File: config.mk
export PLATFORM = asap7
export DESIGN_NAME = dcache_fill
export DESIGN_NICKNAME = d
export VERILOG_FILES = /design/src/rtl/dcache_fill.sv
export SDC_FILE = /design/constraint.sdc
export NUM_CORES = 1
export LEC_CHECK = 0
export ABC_CLOCK_PERIOD_IN_PS = 250
export BUFFER_PORTS_ARGS = -buffer_cell BUFx2_ASAP7_75t_R
export CORE_MARGIN = 1
export CORE_UTILIZATION = 55
export CORNER = BC
export CTS_CLUSTER_DIAMETER = 15
export DETAILED_ROUTE_END_ITERATION = 16
export MAX_ROUTING_LAYER = M5
export PLACE_DENSITY = 0.8
export SLEW_MARGIN = 0
export SYNTH_ARGS = -nofsm -noshare
export SYNTH_HDL_FRONTEND = slang
export SYNTH_SLANG_ARGS = --single-unit
File: constraint.sdc
# times in ps, capacitances in fF
create_clock -name clk -period 250 [get_ports clk]
set_input_delay 75 -clock clk [delete_from_list [all_inputs] [get_ports clk]]
set_output_delay 75 -clock clk [all_outputs]
set_load 0.5 [all_outputs]
File: src/rtl/dcache_fill.sv
// Purpose: moves a dcache line to/from a nibble-serial RAM (write-back, then fill) as cmd/addr/data nibbles.
// Latency: 1 cmd + NA addr cycles per direction; fill data reaches the cache 1 cycle after each mem_in nibble.
// Backpressure: none on the memory side beyond the mem_rdy wait (bounded by TIMEOUT); the cache is strobed unconditionally.
//
// Ports:
//   clk, reset (async, active-low)
//   start/push/pull/tag      : miss request from the cache, sampled only in IDLE
//   dwrite, rstrobe_d        : write-back data out of the cache (offset advances per strobe)
//   dread, wstrobe_d         : fill data into the cache (registered)
//   busy, done, err          : status; done/err are single-cycle pulses
//   mem_sel/mem_oe/mem_out   : serial memory bus driven by this block
//   mem_in/mem_rdy           : serial memory read return
module dcache_fill #(
    parameter int         LINE_LENGTH = 4,
    parameter int         PA          = 22,
    parameter logic [3:0] RD_CMD      = 4'hB,
    parameter logic [3:0] WR_CMD      = 4'h2,
    parameter int         TIMEOUT     = 255
) (
    input  logic                              clk,
    input  logic                              reset,
    input  logic                              start,
    input  logic                              push,
    input  logic                              pull,
    input  logic [PA-$clog2(LINE_LENGTH)-1:0] tag,
    input  logic [3:0]                        dwrite,
    output logic                              rstrobe_d,
    output logic                              wstrobe_d,
    output logic [3:0]                        dread,
    output logic                              busy,
    output logic                              done,
    output logic                              err,
    output logic                              mem_sel,
    output logic                              mem_oe,
    output logic [3:0]                        mem_out,
    input  logic [3:0]                        mem_in,
    input  logic                              mem_rdy
);

    localparam int TW   = PA - $clog2(LINE_LENGTH);
    localparam int NA   = (TW + 3) / 4;
    localparam int AW   = NA * 4;
    localparam int NN   = 2 * LINE_LENGTH;
    localparam int CMX0 = (TIMEOUT > NN) ? TIMEOUT : NN;
    localparam int CMAX = (CMX0 > NA) ? CMX0 : NA;
    localparam int CW   = $clog2(CMAX + 1);

    localparam logic [CW-1:0] NA_LAST  = CW'(NA - 1);
    localparam logic [CW-1:0] NIB_LAST = CW'(NN - 1);
    localparam logic [CW-1:0] NIB_CNT  = CW'(NN);
    localparam logic [CW-1:0] TO_CNT   = CW'(TIMEOUT);
    localparam logic [CW-1:0] CNT_ONE  = CW'(1);

    localparam logic [3:0] IDLE  = 4'd0;
    localparam logic [3:0] WCMD  = 4'd1;
    localparam logic [3:0] WADDR = 4'd2;
    localparam logic [3:0] WDATA = 4'd3;
    localparam logic [3:0] WGAP  = 4'd4;
    localparam logic [3:0] RCMD  = 4'd5;
    localparam logic [3:0] RADDR = 4'd6;
    localparam logic [3:0] RWAIT = 4'd7;
    localparam logic [3:0] RDATA = 4'd8;
    localparam logic [3:0] DONE  = 4'd9;

    logic [3:0]    state;
    logic [CW-1:0] cnt;
    logic [AW-1:0] addr_sr;   // zero-extended tag, shifted out MSB nibble first
    logic          dv;        // a read nibble is present on mem_in this cycle

    always_comb begin
        rstrobe_d = 1'b0;
        mem_sel   = 1'b0;
        mem_oe    = 1'b0;
        mem_out   = 4'h0;
        done      = 1'b0;
        err       = 1'b0;
        dv        = 1'b0;
        case (state)
            WCMD: begin
                mem_sel = 1'b1;
                mem_oe  = 1'b1;
                mem_out = WR_CMD;
            end
            WADDR, RADDR: begin
                mem_sel = 1'b1;
                mem_oe  = 1'b1;
                mem_out = addr_sr[AW-1 -: 4];
            end
            WDATA: begin
                // Cache data passes straight through so the strobe never gaps.
                mem_sel   = 1'b1;
                mem_oe    = 1'b1;
                rstrobe_d = 1'b1;
                mem_out   = dwrite;
            end
            RCMD: begin
                mem_sel = 1'b1;
                mem_oe  = 1'b1;
                mem_out = RD_CMD;
            end
            RWAIT: begin
                mem_sel = 1'b1;
                dv      = mem_rdy;
                err     = !mem_rdy && (cnt == TO_CNT);
            end
            RDATA: begin
                // cnt == NIB_CNT is the last cache-write cycle; the bus is already released.
                if (cnt != NIB_CNT) begin
                    mem_sel = 1'b1;
                    dv      = 1'b1;
                end
            end
            DONE: done = 1'b1;
            default: ;
        endcase
    end

    assign busy = (state != IDLE);

    always_ff @(posedge clk or negedge reset) begin
        if (!reset) begin
            state     <= IDLE;
            cnt       <= '0;
            addr_sr   <= '0;
            wstrobe_d <= 1'b0;
            dread     <= 4'h0;
        end else begin
            wstrobe_d <= dv;
            dread     <= dv ? mem_in : 4'h0;
            case (state)
                IDLE: begin
                    if (start && pull) begin
                        addr_sr <= AW'(tag);
                        cnt     <= '0;
                        state   <= push ? WCMD : RCMD;
                    end
                end
                WCMD: begin
                    cnt   <= '0;
                    state <= WADDR;
                end
                WADDR: begin
                    addr_sr <= addr_sr << 4;
                    if (cnt == NA_LAST) begin
                        cnt   <= '0;
                        state <= WDATA;
                    end else begin
                        cnt <= cnt + CNT_ONE;
                    end
                end
                WDATA: begin
                    if (cnt == NIB_LAST) begin
                        cnt   <= '0;
                        state <= WGAP;
                    end else begin
                        cnt <= cnt + CNT_ONE;
                    end
                end
                WGAP: begin
                    // The cache presents the missing line's tag once the victim is out.
                    addr_sr <= AW'(tag);
                    state   <= RCMD;
                end
                RCMD: begin
                    cnt   <= '0;
                    state <= RADDR;
                end
                RADDR: begin
                    addr_sr <= addr_sr << 4;
                    if (cnt == NA_LAST) begin
                        cnt   <= '0;
                        state <= RWAIT;
                    end else begin
                        cnt <= cnt + CNT_ONE;
                    end
                end
                RWAIT: begin
                    if (mem_rdy) begin
                        cnt   <= CNT_ONE;   // nibble 0 sampled this edge
                        state <= RDATA;
                    end else if (cnt == TO_CNT) begin
                        cnt   <= '0;
                        state <= IDLE;
                    end else begin
                        cnt <= cnt + CNT_ONE;
                    end
                end
                RDATA: begin
                    if (cnt == NIB_CNT) begin
                        cnt   <= '0;
                        state <= DONE;
                    end else begin
                        cnt <= cnt + CNT_ONE;
                    end
                end
                DONE: state <= IDLE;
                default: state <= IDLE;
            endcase
        end
    end

endmodule

==> results.toml, run 1 <==
[sta]
setup_violations = 7
fin_crit_sh = 1.06
slew_headroom = 0.592
max_freq_mhz = 3780
setup_ws_ps = -14.3
grt_setup_unrepaired = "true"
tns_ps = -64.3
fin_crit_ps = 264
tightest_slew_ps = 131
skew_ps = 4.26
hold_viol_final = 0
drv_slew = 0

[critical_path]
crit_type = "flop to output port"
cp_data_required_time_ps = 175
slowest_stage = "DFFASRHQNx1"
r2r-start = "state[2]"
r2r-end = "cnt[5]"
critical_path.max_stage_delay_ps = 50
startpoint_type = "flop"
reg2reg_slack_ps = 9
worst-r2r-cell-count = 8
end_kind = "output port"
cp_cell_sequence = "AND4x1 -> AND5x2 -> NOR2x1 -> OR2x2 -> BUFx3"
critPathMaxFanout = 3
crit_arrival_ps = 189

[hold_path]
worstHoldStart = "addr_sr[5]"
min_delay_worst_endpoint = "addr_sr[5]"
hold_depth = 1
hp-class = "flop to flop"

[layout]
drive_above_1_share = 0.378
syn_to_final_growth_pct = 29.6
antenna_cells = 0
multi_input_area_um2 = 15.7
postLayoutCellArea_um2 = 41.5
nets = 374
stdcell_count = 395
regArea_um2 = 14.0
nFillCells = 287

[placement]
portBuffers = 48
dp_cells = 370
dpl.hpwl_um = 480
placed_cell_area_um2 = 38.6
gp_congestion = 0.694

[synthesis]
synth.area.top_cells = "DFFASRHQNx1 (44%), AOI21x1 (6.9%), AO21x1 (6.8%), NAND2x1 (6.6%), OA211x2 (6.2%)"
netlist.area_leader.share = 0.438
synthFlopType = "DFFASRHQNx1"
avgSynthCellArea_um2 = 0.136
yosys_register_bits = 37
synth_cell_types = 27
synth_comb_area_leader = "compound AO/OA/AOI/OAI gates"
synth_compound_area_frac = 0.258
ys_async_sr_fraction = 1.00
synth_top_area_cell = "DFFASRHQNx1"
yosys.area_share.adder = 0
yosys.area_share.simple = 0.216
ys.warnings.count = 1
synth-xor-area-share = 0.00500
netlist_instances = 235
seq_area_frac_synth = 0.438
netlist_top_cells_count = "DFFASRHQNx1 (37), INVx1 (26), AO21x1 (25), NAND2x1 (24), AOI21x1 (19)"
synth_area_um2 = 32.0
yosysMostFrequentCell = "DFFASRHQNx1"

[clock_network]
clk_latency_ps = 41
cts_root_buffer = "BUFx2"
cts_sinks = 37
cts_buffer_depth = 2
cts_buffers = 5
clk_pin_slew_ps = 29
cts_tree = "done"
htree_levels = 2

[routing]
m4_length_um = 72
dr_total_vias = 2604
wl_um = 695
drc = 0
wl_m3_um = 350
routedWlPerCell_um = 1.76
ant_nets = 0
firstDrtPassIters = 3
wl_m2_um = 239
vias_per_cell = 6.59
drtIter0Drc = 56

[power_and_ir_drop]
power_frac_seq = 0.266
swShare = 0.423
p_switching_uw = 614
pwr-share-comb = 0.649
ir_drop_mv = 6.82
pwr-share-clk = 0.085
leakage_uw = 0.0220
power_uw = 1450
internal_power_uw = 838
p_per_area_mw_per_mm2 = 35000

[status]
outcome = "finished with violations"
failed_checks = "negative setup slack"

[die]
ios = 49
die_h_um = 9.63
fp-row-count = 27
initial_core_util = 0.581
fp.coreArea_um2 = 55.1
fp.dieArea_um2 = 92.8
dieWidth_um = 9.63

[grt]
grt_overflow_total = 0
grt_max_degree = 38
grt_pass1_vias = 2374
grtUsageTotal = 0.127
grt_pass1_wl_um = 1130

[flow_run]
max_cap_viol_count = 0
==> layout make-up <==
class,count,area share
tie,37,0.0390
clock buffer,5,0.00878
timing repair buffer,80,0.164
tap,54,0.0379
inverter,26,0.0277
clock inverter,3,0.00632
multi-input combinational,153,0.379
sequential,37,0.338
==> routing by layer <==
layer	part of all wire	track usage	up-vias
M1	-	-	987
M2	0.34	0.213	1408
M3	0.50	0.199	177
M4	0.10	0.0326	32
M5	0.047	0.0326	0
M6	0	-	0
M7	0	-	-
==> cells in the final DEF, fill, tap and decap left out, drive strengths merged <==
master,instances
BUF,85
DFFASRHQN,37
TIEHI,37
INV,29
AO21,27
NAND2,24
AOI21,19
OA211,17
AND3,13
AND2,12
OR3,7
AND4,6
AO32,6
OAI21,5
NOR2,3
OR2,3
OR4,2
OAI22,2
AND5,2
OR5,1
NOR3,1
NAND3,1
OA21,1
XOR2,1
==> metrics by stage <==
step / worst slack (ps) / hold WS [ps] / util
floorplan: 17.3 / 37.2 / -
global placement: 22.7 / 38.3 / 0.700
detailed placement: 20.1 / 38.6 / 0.700
CTS: -11.4 / 39.1 / 0.749
global route: -19.2 / 39.9 / 0.754
finish: -14.3 / 39.2 / 0.754
==> power by group through the flow <==
stage	Combinational [µW]	Clock [µW]	Sequential [µW]
6_report	942	123	386
5_1_grt	982	130	390
4_1_cts	920	122	385
3_5_place_dp	822	0	397
3_3_place_gp	815	0	396
2_1_floorplan	720	0	381
==> registers in the layout, summed over array words and instances (netlist names) <==
name / flops
addr_sr: 20
cnt: 8
dread: 4
state: 4
wstrobe_d: 1
==> worst max-delay path: cells and delay by family (launching register included) <==
family / cells / cell delay (ps)
flops: 1 / 50
simple gates: 4 / 86
buf+inv: 1 / 12
==> worst max path at each step <==
stage | to | start | depth (start not counted)
2_1_floorplan | cnt[5] | cnt[2] | 7
3_3_place_gp | mem_out[0] | dwrite[0] | 6
3_5_place_dp | cnt[5] | cnt[3] | 6
4_1_cts | mem_out[0] | state[2] | 6
5_1_grt | mem_sel | cnt[4] | 5
6_report | mem_sel | cnt[4] | 5
==> kinds of logic (layout without fill, tap and decap cells) <==
| logic type | Yosys count | after routing |
|---|---|---|
| AO/OA/AOI/OAI | 77 | 77 |
| AND/OR/NAND/NOR | 75 | 75 |
| buffers and inverters | 44 | 114 |
| flip-flops | 37 | 37 |
| other | 1 | 37 |
| XOR/XNOR | 1 | 1 |
==> what timing repair did <==
item,in CTS,in global routing
gates resized for setup,10,8
endpoints found under the setup margin,8,10
pin swaps,6,2
hold buffers,0,0
setup buffers,17,0
cloned,0,0
(Power assumes the default switching activity.)
==> inputs of run 2 (changes only) <==
--- a/config.mk
+++ b/config.mk
@@ -5,15 +5,16 @@
 export SDC_FILE = /design/constraint.sdc
 export NUM_CORES = 1
 export LEC_CHECK = 0
+export ABC_AREA = 1
 export ABC_CLOCK_PERIOD_IN_PS = 250
-export BUFFER_PORTS_ARGS = -buffer_cell BUFx2_ASAP7_75t_R
 export CORE_MARGIN = 1
 export CORE_UTILIZATION = 55
 export CORNER = BC
 export CTS_CLUSTER_DIAMETER = 15
 export DETAILED_ROUTE_END_ITERATION = 16
+export DONT_BUFFER_PORTS = 1
 export MAX_ROUTING_LAYER = M5
-export PLACE_DENSITY = 0.8
+export PLACE_DENSITY = 0.73
 export SLEW_MARGIN = 0
 export SYNTH_ARGS = -nofsm -noshare
 export SYNTH_HDL_FRONTEND = slang
==> run 2 against run 1 <==
Compared with the run above: hold slack lost 26 ps; clock power grew 27%; die area grew 8.2%; critical path type unchanged; combinational power grew 5.5%; the flow still finishes with violations (negative setup slack); flip-flop and latch count is the same; sequential share of layout area grew 0.13 points; total power grew 5.1%; synthesized cell count grew 10%; final area shrank 0.39%; utilization shrank 9.2 points; synthesized area grew 10%; sequential power shrank 3%.
==> results.toml, run 2 <==
[sta]
drv_slew = 0
fin_crit_sh = 1.02
skew_ps = 4.08
max_freq_mhz = 3940
slew_headroom = 0.768
fin_crit_ps = 254
setup_ws_ps = -3.83
hold_viol_final = 0
setup_violations = 6
grt_setup_unrepaired = "true"
tightest_slew_ps = 74.1

[routing]
ant_nets = 0
drc = 0
vias_per_cell = 6.16
drtIter0Drc = 63
wl_m2_um = 245
wl_m3_um = 296
routedWlPerCell_um = 1.72
m4_length_um = 78
highest_layer = "M5"
wl_um = 652
dr_total_vias = 2335
firstDrtPassIters = 3

[grt]
grt_max_degree = 38
grtUsageTotal = 0.107
grt_overflow_total = 0
grt_pass1_vias = 2214
grt_pass1_wl_um = 1020

[synthesis]
seq_area_frac_synth = 0.396
ys_async_sr_fraction = 1.00
yosys_register_bits = 37
avgSynthCellArea_um2 = 0.137
synth_area_um2 = 35.4
ys.warnings.count = 1
synth_top_area_cell = "DFFASRHQNx1"
netlist_instances = 259
synthFlopType = "DFFASRHQNx1"
synth.area.top_cells = "DFFASRHQNx1 (40%), NAND2x1 (10%), NOR2x1 (6.7%), OA21x2 (5.8%), OAI22x1 (4.1%)"
netlist_top_cells_count = "NAND2x1 (42), DFFASRHQNx1 (37), INVx1 (27), NOR2x1 (27), OA21x2 (20)"
netlist.area_leader.share = 0.396
synth_cell_types = 28
yosysMostFrequentCell = "NAND2x1"

[critical_path]
r2r-start = "state[0]"
startpoint_type = "flop"
end_kind = "output port"
startpoint = "state[0]"
crit_type = "flop to output port"
critPathMaxFanout = 5
crit_arrival_ps = 179
cp_data_required_time_ps = 175

[placement]
gp_congestion = 0.563
portBuffers = 0
dpl.hpwl_um = 474
placed_cell_area_um2 = 38.2

[layout]
nets = 354
fin_util = 0.661
postLayoutCellArea_um2 = 41.4
largest_register = "addr_sr"
syn_to_final_growth_pct = 16.9
final_common_cell = "NAND2x1"
antenna_cells = 0
drive_above_1_share = 0.336
largest_register_ffs = 20
final_cell_mix = "NAND2x1 (39), DFFASRHQNx1 (37), TIEHIx1 (37), BUFx3 (26)"
reg.largest.list = "addr_sr x20, cnt x8"

[clock_network]
cts_buffer_depth = 2
clk_latency_ps = 40
cts_tree = "done"
cts_sinks = 37
cts_buffers = 5
postCtsHoldBufs = 0
htree_levels = 2
cts_root_buffer = "BUFx2"
clk_pin_slew_ps = 28

[die]
fp.dieArea_um2 = 100
fp.coreArea_um2 = 62.6
die_h_um = 10.0
fp-row-count = 29
ios = 49
dieWidth_um = 10.0
initial_core_util = 0.565

[hold_path]
hp-class = "primary input to asynchronous set/reset pin"

[status]
failed_checks = "negative setup slack"
outcome = "finished with violations"

[power_and_ir_drop]
leakage_uw = 0.0218
p_per_area_mw_per_mm2 = 36900
ir_drop_mv = 10.2

[flow_run]
max_cap_viol_count = 0
-- run 2: cell types whose count changed after synthesis, moves of 7 or more --
cell | previous run | this run
AO21x1 | 25 | 10
BUFx2 | 15 | 5
OA211x2 | 17 | 0
OA21x2 | 1 | 20
OAI22x1 | 2 | 10
NOR2x1 | 3 | 27
AND3x1 | 13 | 5
AOI21x1 | 19 | 5
AO21x2 | 2 | 12
NAND2x1 | 24 | 42
OR3x1 | 7 | 0
-- run 2: routing by layer --
layer,track usage,vias up
M3,0.156,132
M7,-,-
M4,0.0359,30
M2,0.184,1250
M5,0.0268,0
M6,-,0
M1,-,923
-- run 2: cell type report --
type | instances | area (µm²)
sequential | 37 | 14.0
clock inverter | 1 | 0.102
fill | 344 | 21.2
inverter | 31 | 1.56
multi-input combinational | 180 | 19.0
timing repair buffer | 28 | 2.57
tie | 37 | 1.62
tap | 58 | 1.69
clock buffer | 7 | 0.773
-- run 2: cell families (layout without fill, tap and decap cells) --
family	Yosys count	in the layout	synth area share
other	1	37	0.00124
buffers and inverters	41	67	0.0775
DFF	37	37	0.396
xor gates and xnor gates	4	4	0.0181
and+or+nand+nor	106	106	0.287
AOI/OAI and AO/OA	70	70	0.220
-- run 2: worst max-delay path: stages (launching register included) --
cell and delay [ps]:
DFFASRHQNx1 60, INVx1 21, AND3x1 24, AND2x2 17, AO221x1 15
-- run 2: final timing paths --
path | depth (start not counted) | endpoint | slack (ps)
max in group asynchronous | 0 | addr_sr[17] | 221
min in group clk | 2 | addr_sr[0] | 30
setup / recovery | 4 | mem_out[3] | -4
hold reg to reg | 1 | addr_sr[3] | 41
hold / removal | 0 | state[1] | 13
setup reg to reg | 11 | addr_sr[2] | 10
-- run 2: stage by stage --
stage	hold slack, ps	cells	setup slack (ps)	TNS, ps	power (µW)
final	13.2	379	-3.83	-18.2	1530
after global routing	10.3	379	-9.81	-51.3	1590
after CTS	12.8	374	-3.25	-7.33	1520
after detailed placement	40.4	352	23.0	0	1300
after global placement	40.3	352	24.3	0	1300
after floorplan	39.2	295	20.0	0	1260
-- run 2: where the power goes --
part           total, µW  switching [µW]  internal, µW
Clock                156            80.3          75.6
Combinational        994             534           460
Sequential           376            62.7           313
-- run 2: what timing repair did --
item / 4_1_cts / 5_1_grt
pin swaps: 7 / 3
setup buffers: 14 / 5
gates cloned: 0 / 0
resized for setup: 9 / 1
setup endpoints to repair: 7 / 7
==> inputs of run 3 (changes only) <==
--- a/config.mk
+++ b/config.mk
@@ -6,7 +6,7 @@
 export NUM_CORES = 1
 export LEC_CHECK = 0
 export ABC_AREA = 1
-export ABC_CLOCK_PERIOD_IN_PS = 250
+export ABC_CLOCK_PERIOD_IN_PS = 280
 export CORE_MARGIN = 1
 export CORE_UTILIZATION = 55
 export CORNER = BC
==> constraint.sdc (replaced) <==
# times in ps, capacitances in fF
create_clock -name clk -period 280 [get_ports clk]
set_input_delay 84 -clock clk [delete_from_list [all_inputs] [get_ports clk]]
set_output_delay 84 -clock clk [all_outputs]
set_load 0.5 [all_outputs]
==> run 3 against run 2 <==
Compared with the run above: the flow now finishes without violations; clock-buffer cell count decreased by 1; clock skew increased by 0.29 ps; via count decreased by 2.3%; hold slack improved by 10 ps; sequential power decreased by 8.8%; clock power decreased by 29%; sequential share of layout area increased by 1.6 points; register-to-register slack improved by 37 ps; final area decreased by 4.6%; flip-flop and latch count unchanged; non-clock buffer count decreased by 16; critical path type unchanged; critical endpoint is now err; largest cell class unchanged; largest power group unchanged.
==> results.toml, run 3 (synthesized netlist as in run 2, its figures left out) <==
[die]
fp-row-count = 29
fp.coreArea_um2 = 62.6
initial_core_util = 0.565
ios = 49
die_h_um = 10.0
fp.dieArea_um2 = 100
dieWidth_um = 10.0

[routing]
wl_m3_um = 270
vias_per_cell = 6.30
routedWlPerCell_um = 1.73
drc = 0
wl_m2_um = 245
m4_length_um = 69
firstDrtPassIters = 4
dr_total_vias = 2282
ant_nets = 0
drtIter0Drc = 42
wl_um = 625

[clock_network]
cts_buffers = 5
cts_buffer_depth = 2
cts_tree = "done"
htree_levels = 2
clk_latency_ps = 39
cts_sinks = 37
clk_pin_slew_ps = 27
cts_root_buffer = "BUFx2"

[critical_path]
critPathMaxFanout = 6
end_kind = "output port"
cp_cell_sequence = "NOR2x1 -> AND4x1 -> AND3x1"
r2r-start = "state[3]"
startpoint_type = "flop"
r2r-end = "addr_sr[2]"
worst-r2r-cell-count = 11
crit_type = "flop to output port"
cp_data_required_time_ps = 196
crit_arrival_ps = 188
critical_path.max_stage_delay_ps = 62
slowest_stage = "DFFASRHQNx1"
reg2reg_slack_ps = 47

[layout]
antenna_cells = 0
postLayoutCellArea_um2 = 39.5
largest_register = "addr_sr"
largest_register_ffs = 20
nFillCells = 375
drive_above_1_share = 0.280
final_common_cell = "NAND2x1"
final_cell_mix = "NAND2x1 (41), DFFASRHQNx1 (37), TIEHIx1 (37), INVx1 (27), NOR2x1 (26)"
reg.largest.list = "addr_sr x20, cnt x8"
syn_to_final_growth_pct = 11.5
nets = 338

[grt]
grt_pass1_vias = 2194
grt_max_degree = 38
grtUsageTotal = 0.104
grt_overflow_total = 0
grt_pass1_wl_um = 1010

[flow_run]
max_cap_viol_count = 0

[sta]
setup_violations = 0
holdWs_ps = 23.3
fin_crit_ps = 272
max_freq_mhz = 3680
slew_headroom = 0.746
tns_ps = 0
skew_ps = 4.38
hold_viol_final = 0
tightest_slew_ps = 81.1
fin_crit_sh = 0.970
drv_slew = 0
grt_setup_unrepaired = "false"

[placement]
gp_congestion = 0.587
placed_cell_area_um2 = 37.7
dpl.hpwl_um = 469
portBuffers = 0

[power_and_ir_drop]
leakage_uw = 0.0194
p_per_area_mw_per_mm2 = 32700
ir_drop_mv = 7.20

[status]
outcome = "finished clean"

[hold_path]
hp-class = "primary input to asynchronous set/reset pin"
==> run 3: changes by cell type in the layout (fill, tap and decap cells not counted), sizes merged <==
cell,delta
BUF,-17
==> run 3: area by class of cell <==
type | count | area, µm² | share of cell area
Multi-Input combinational cell | 180 | 18.7 | 0.474
Sequential cell | 37 | 14.0 | 0.355
Tap cell | 58 | 1.69 | 0.0429
Tie cell | 37 | 1.62 | 0.0410
Inverter | 31 | 1.53 | 0.0388
Timing Repair Buffer | 12 | 1.28 | 0.0325
Clock buffer | 6 | 0.539 | 0.0137
Clock inverter | 1 | 0.0875 | 0.00222
==> run 3: stage by stage <==
step	worst slack (ps)	cells	power (µW)	util
finish	8.37	362	1290	0.631
global route	2.68	362	1340	0.631
CTS	4.20	358	1280	0.623
detailed placement	32.8	345	1140	0.602
global placement	35.6	345	1140	0.602
floorplan	41.0	295	1120	-
==> run 3: power breakdown <==
group	internal, µW	total (µW)	switching (µW)
sequential	280	343	63.4
clock	42.6	110	67.9
combinational	379	838	459
==> run 3: repair_timing <==
item                                    CTS  global route
endpoints found under the setup margin    5             2
pin swaps                                 0             2
hold buffers                              0             0
resized for setup                         0             2
cloned                                    0             0
setup buffers                             6             4
==> run 3: critical path, delay by kind of cell (launching register included) <==
family,cells,cell delay [ps]
simple gates,3,84
flops,1,62
==> run 3: worst max path at each step <==
stage | cells after the start | end | startpoint
after floorplan | 6 | err | state[0]
after global placement | 6 | err | state[1]
after detailed placement | 6 | err | state[1]
after CTS | 5 | mem_sel | state[1]
after global routing | 5 | mem_sel | state[1]
final | 3 | err | cnt[0]
==> run 3: routing by layer <==
layer	GRT usage	vias to the layer above	part of all wire
M1	-	890	-
M2	0.187	1245	0.39
M3	0.141	117	0.43
M4	0.0314	30	0.11
M5	0.0340	0	0.064
M6	-	0	0
M7	-	-	0
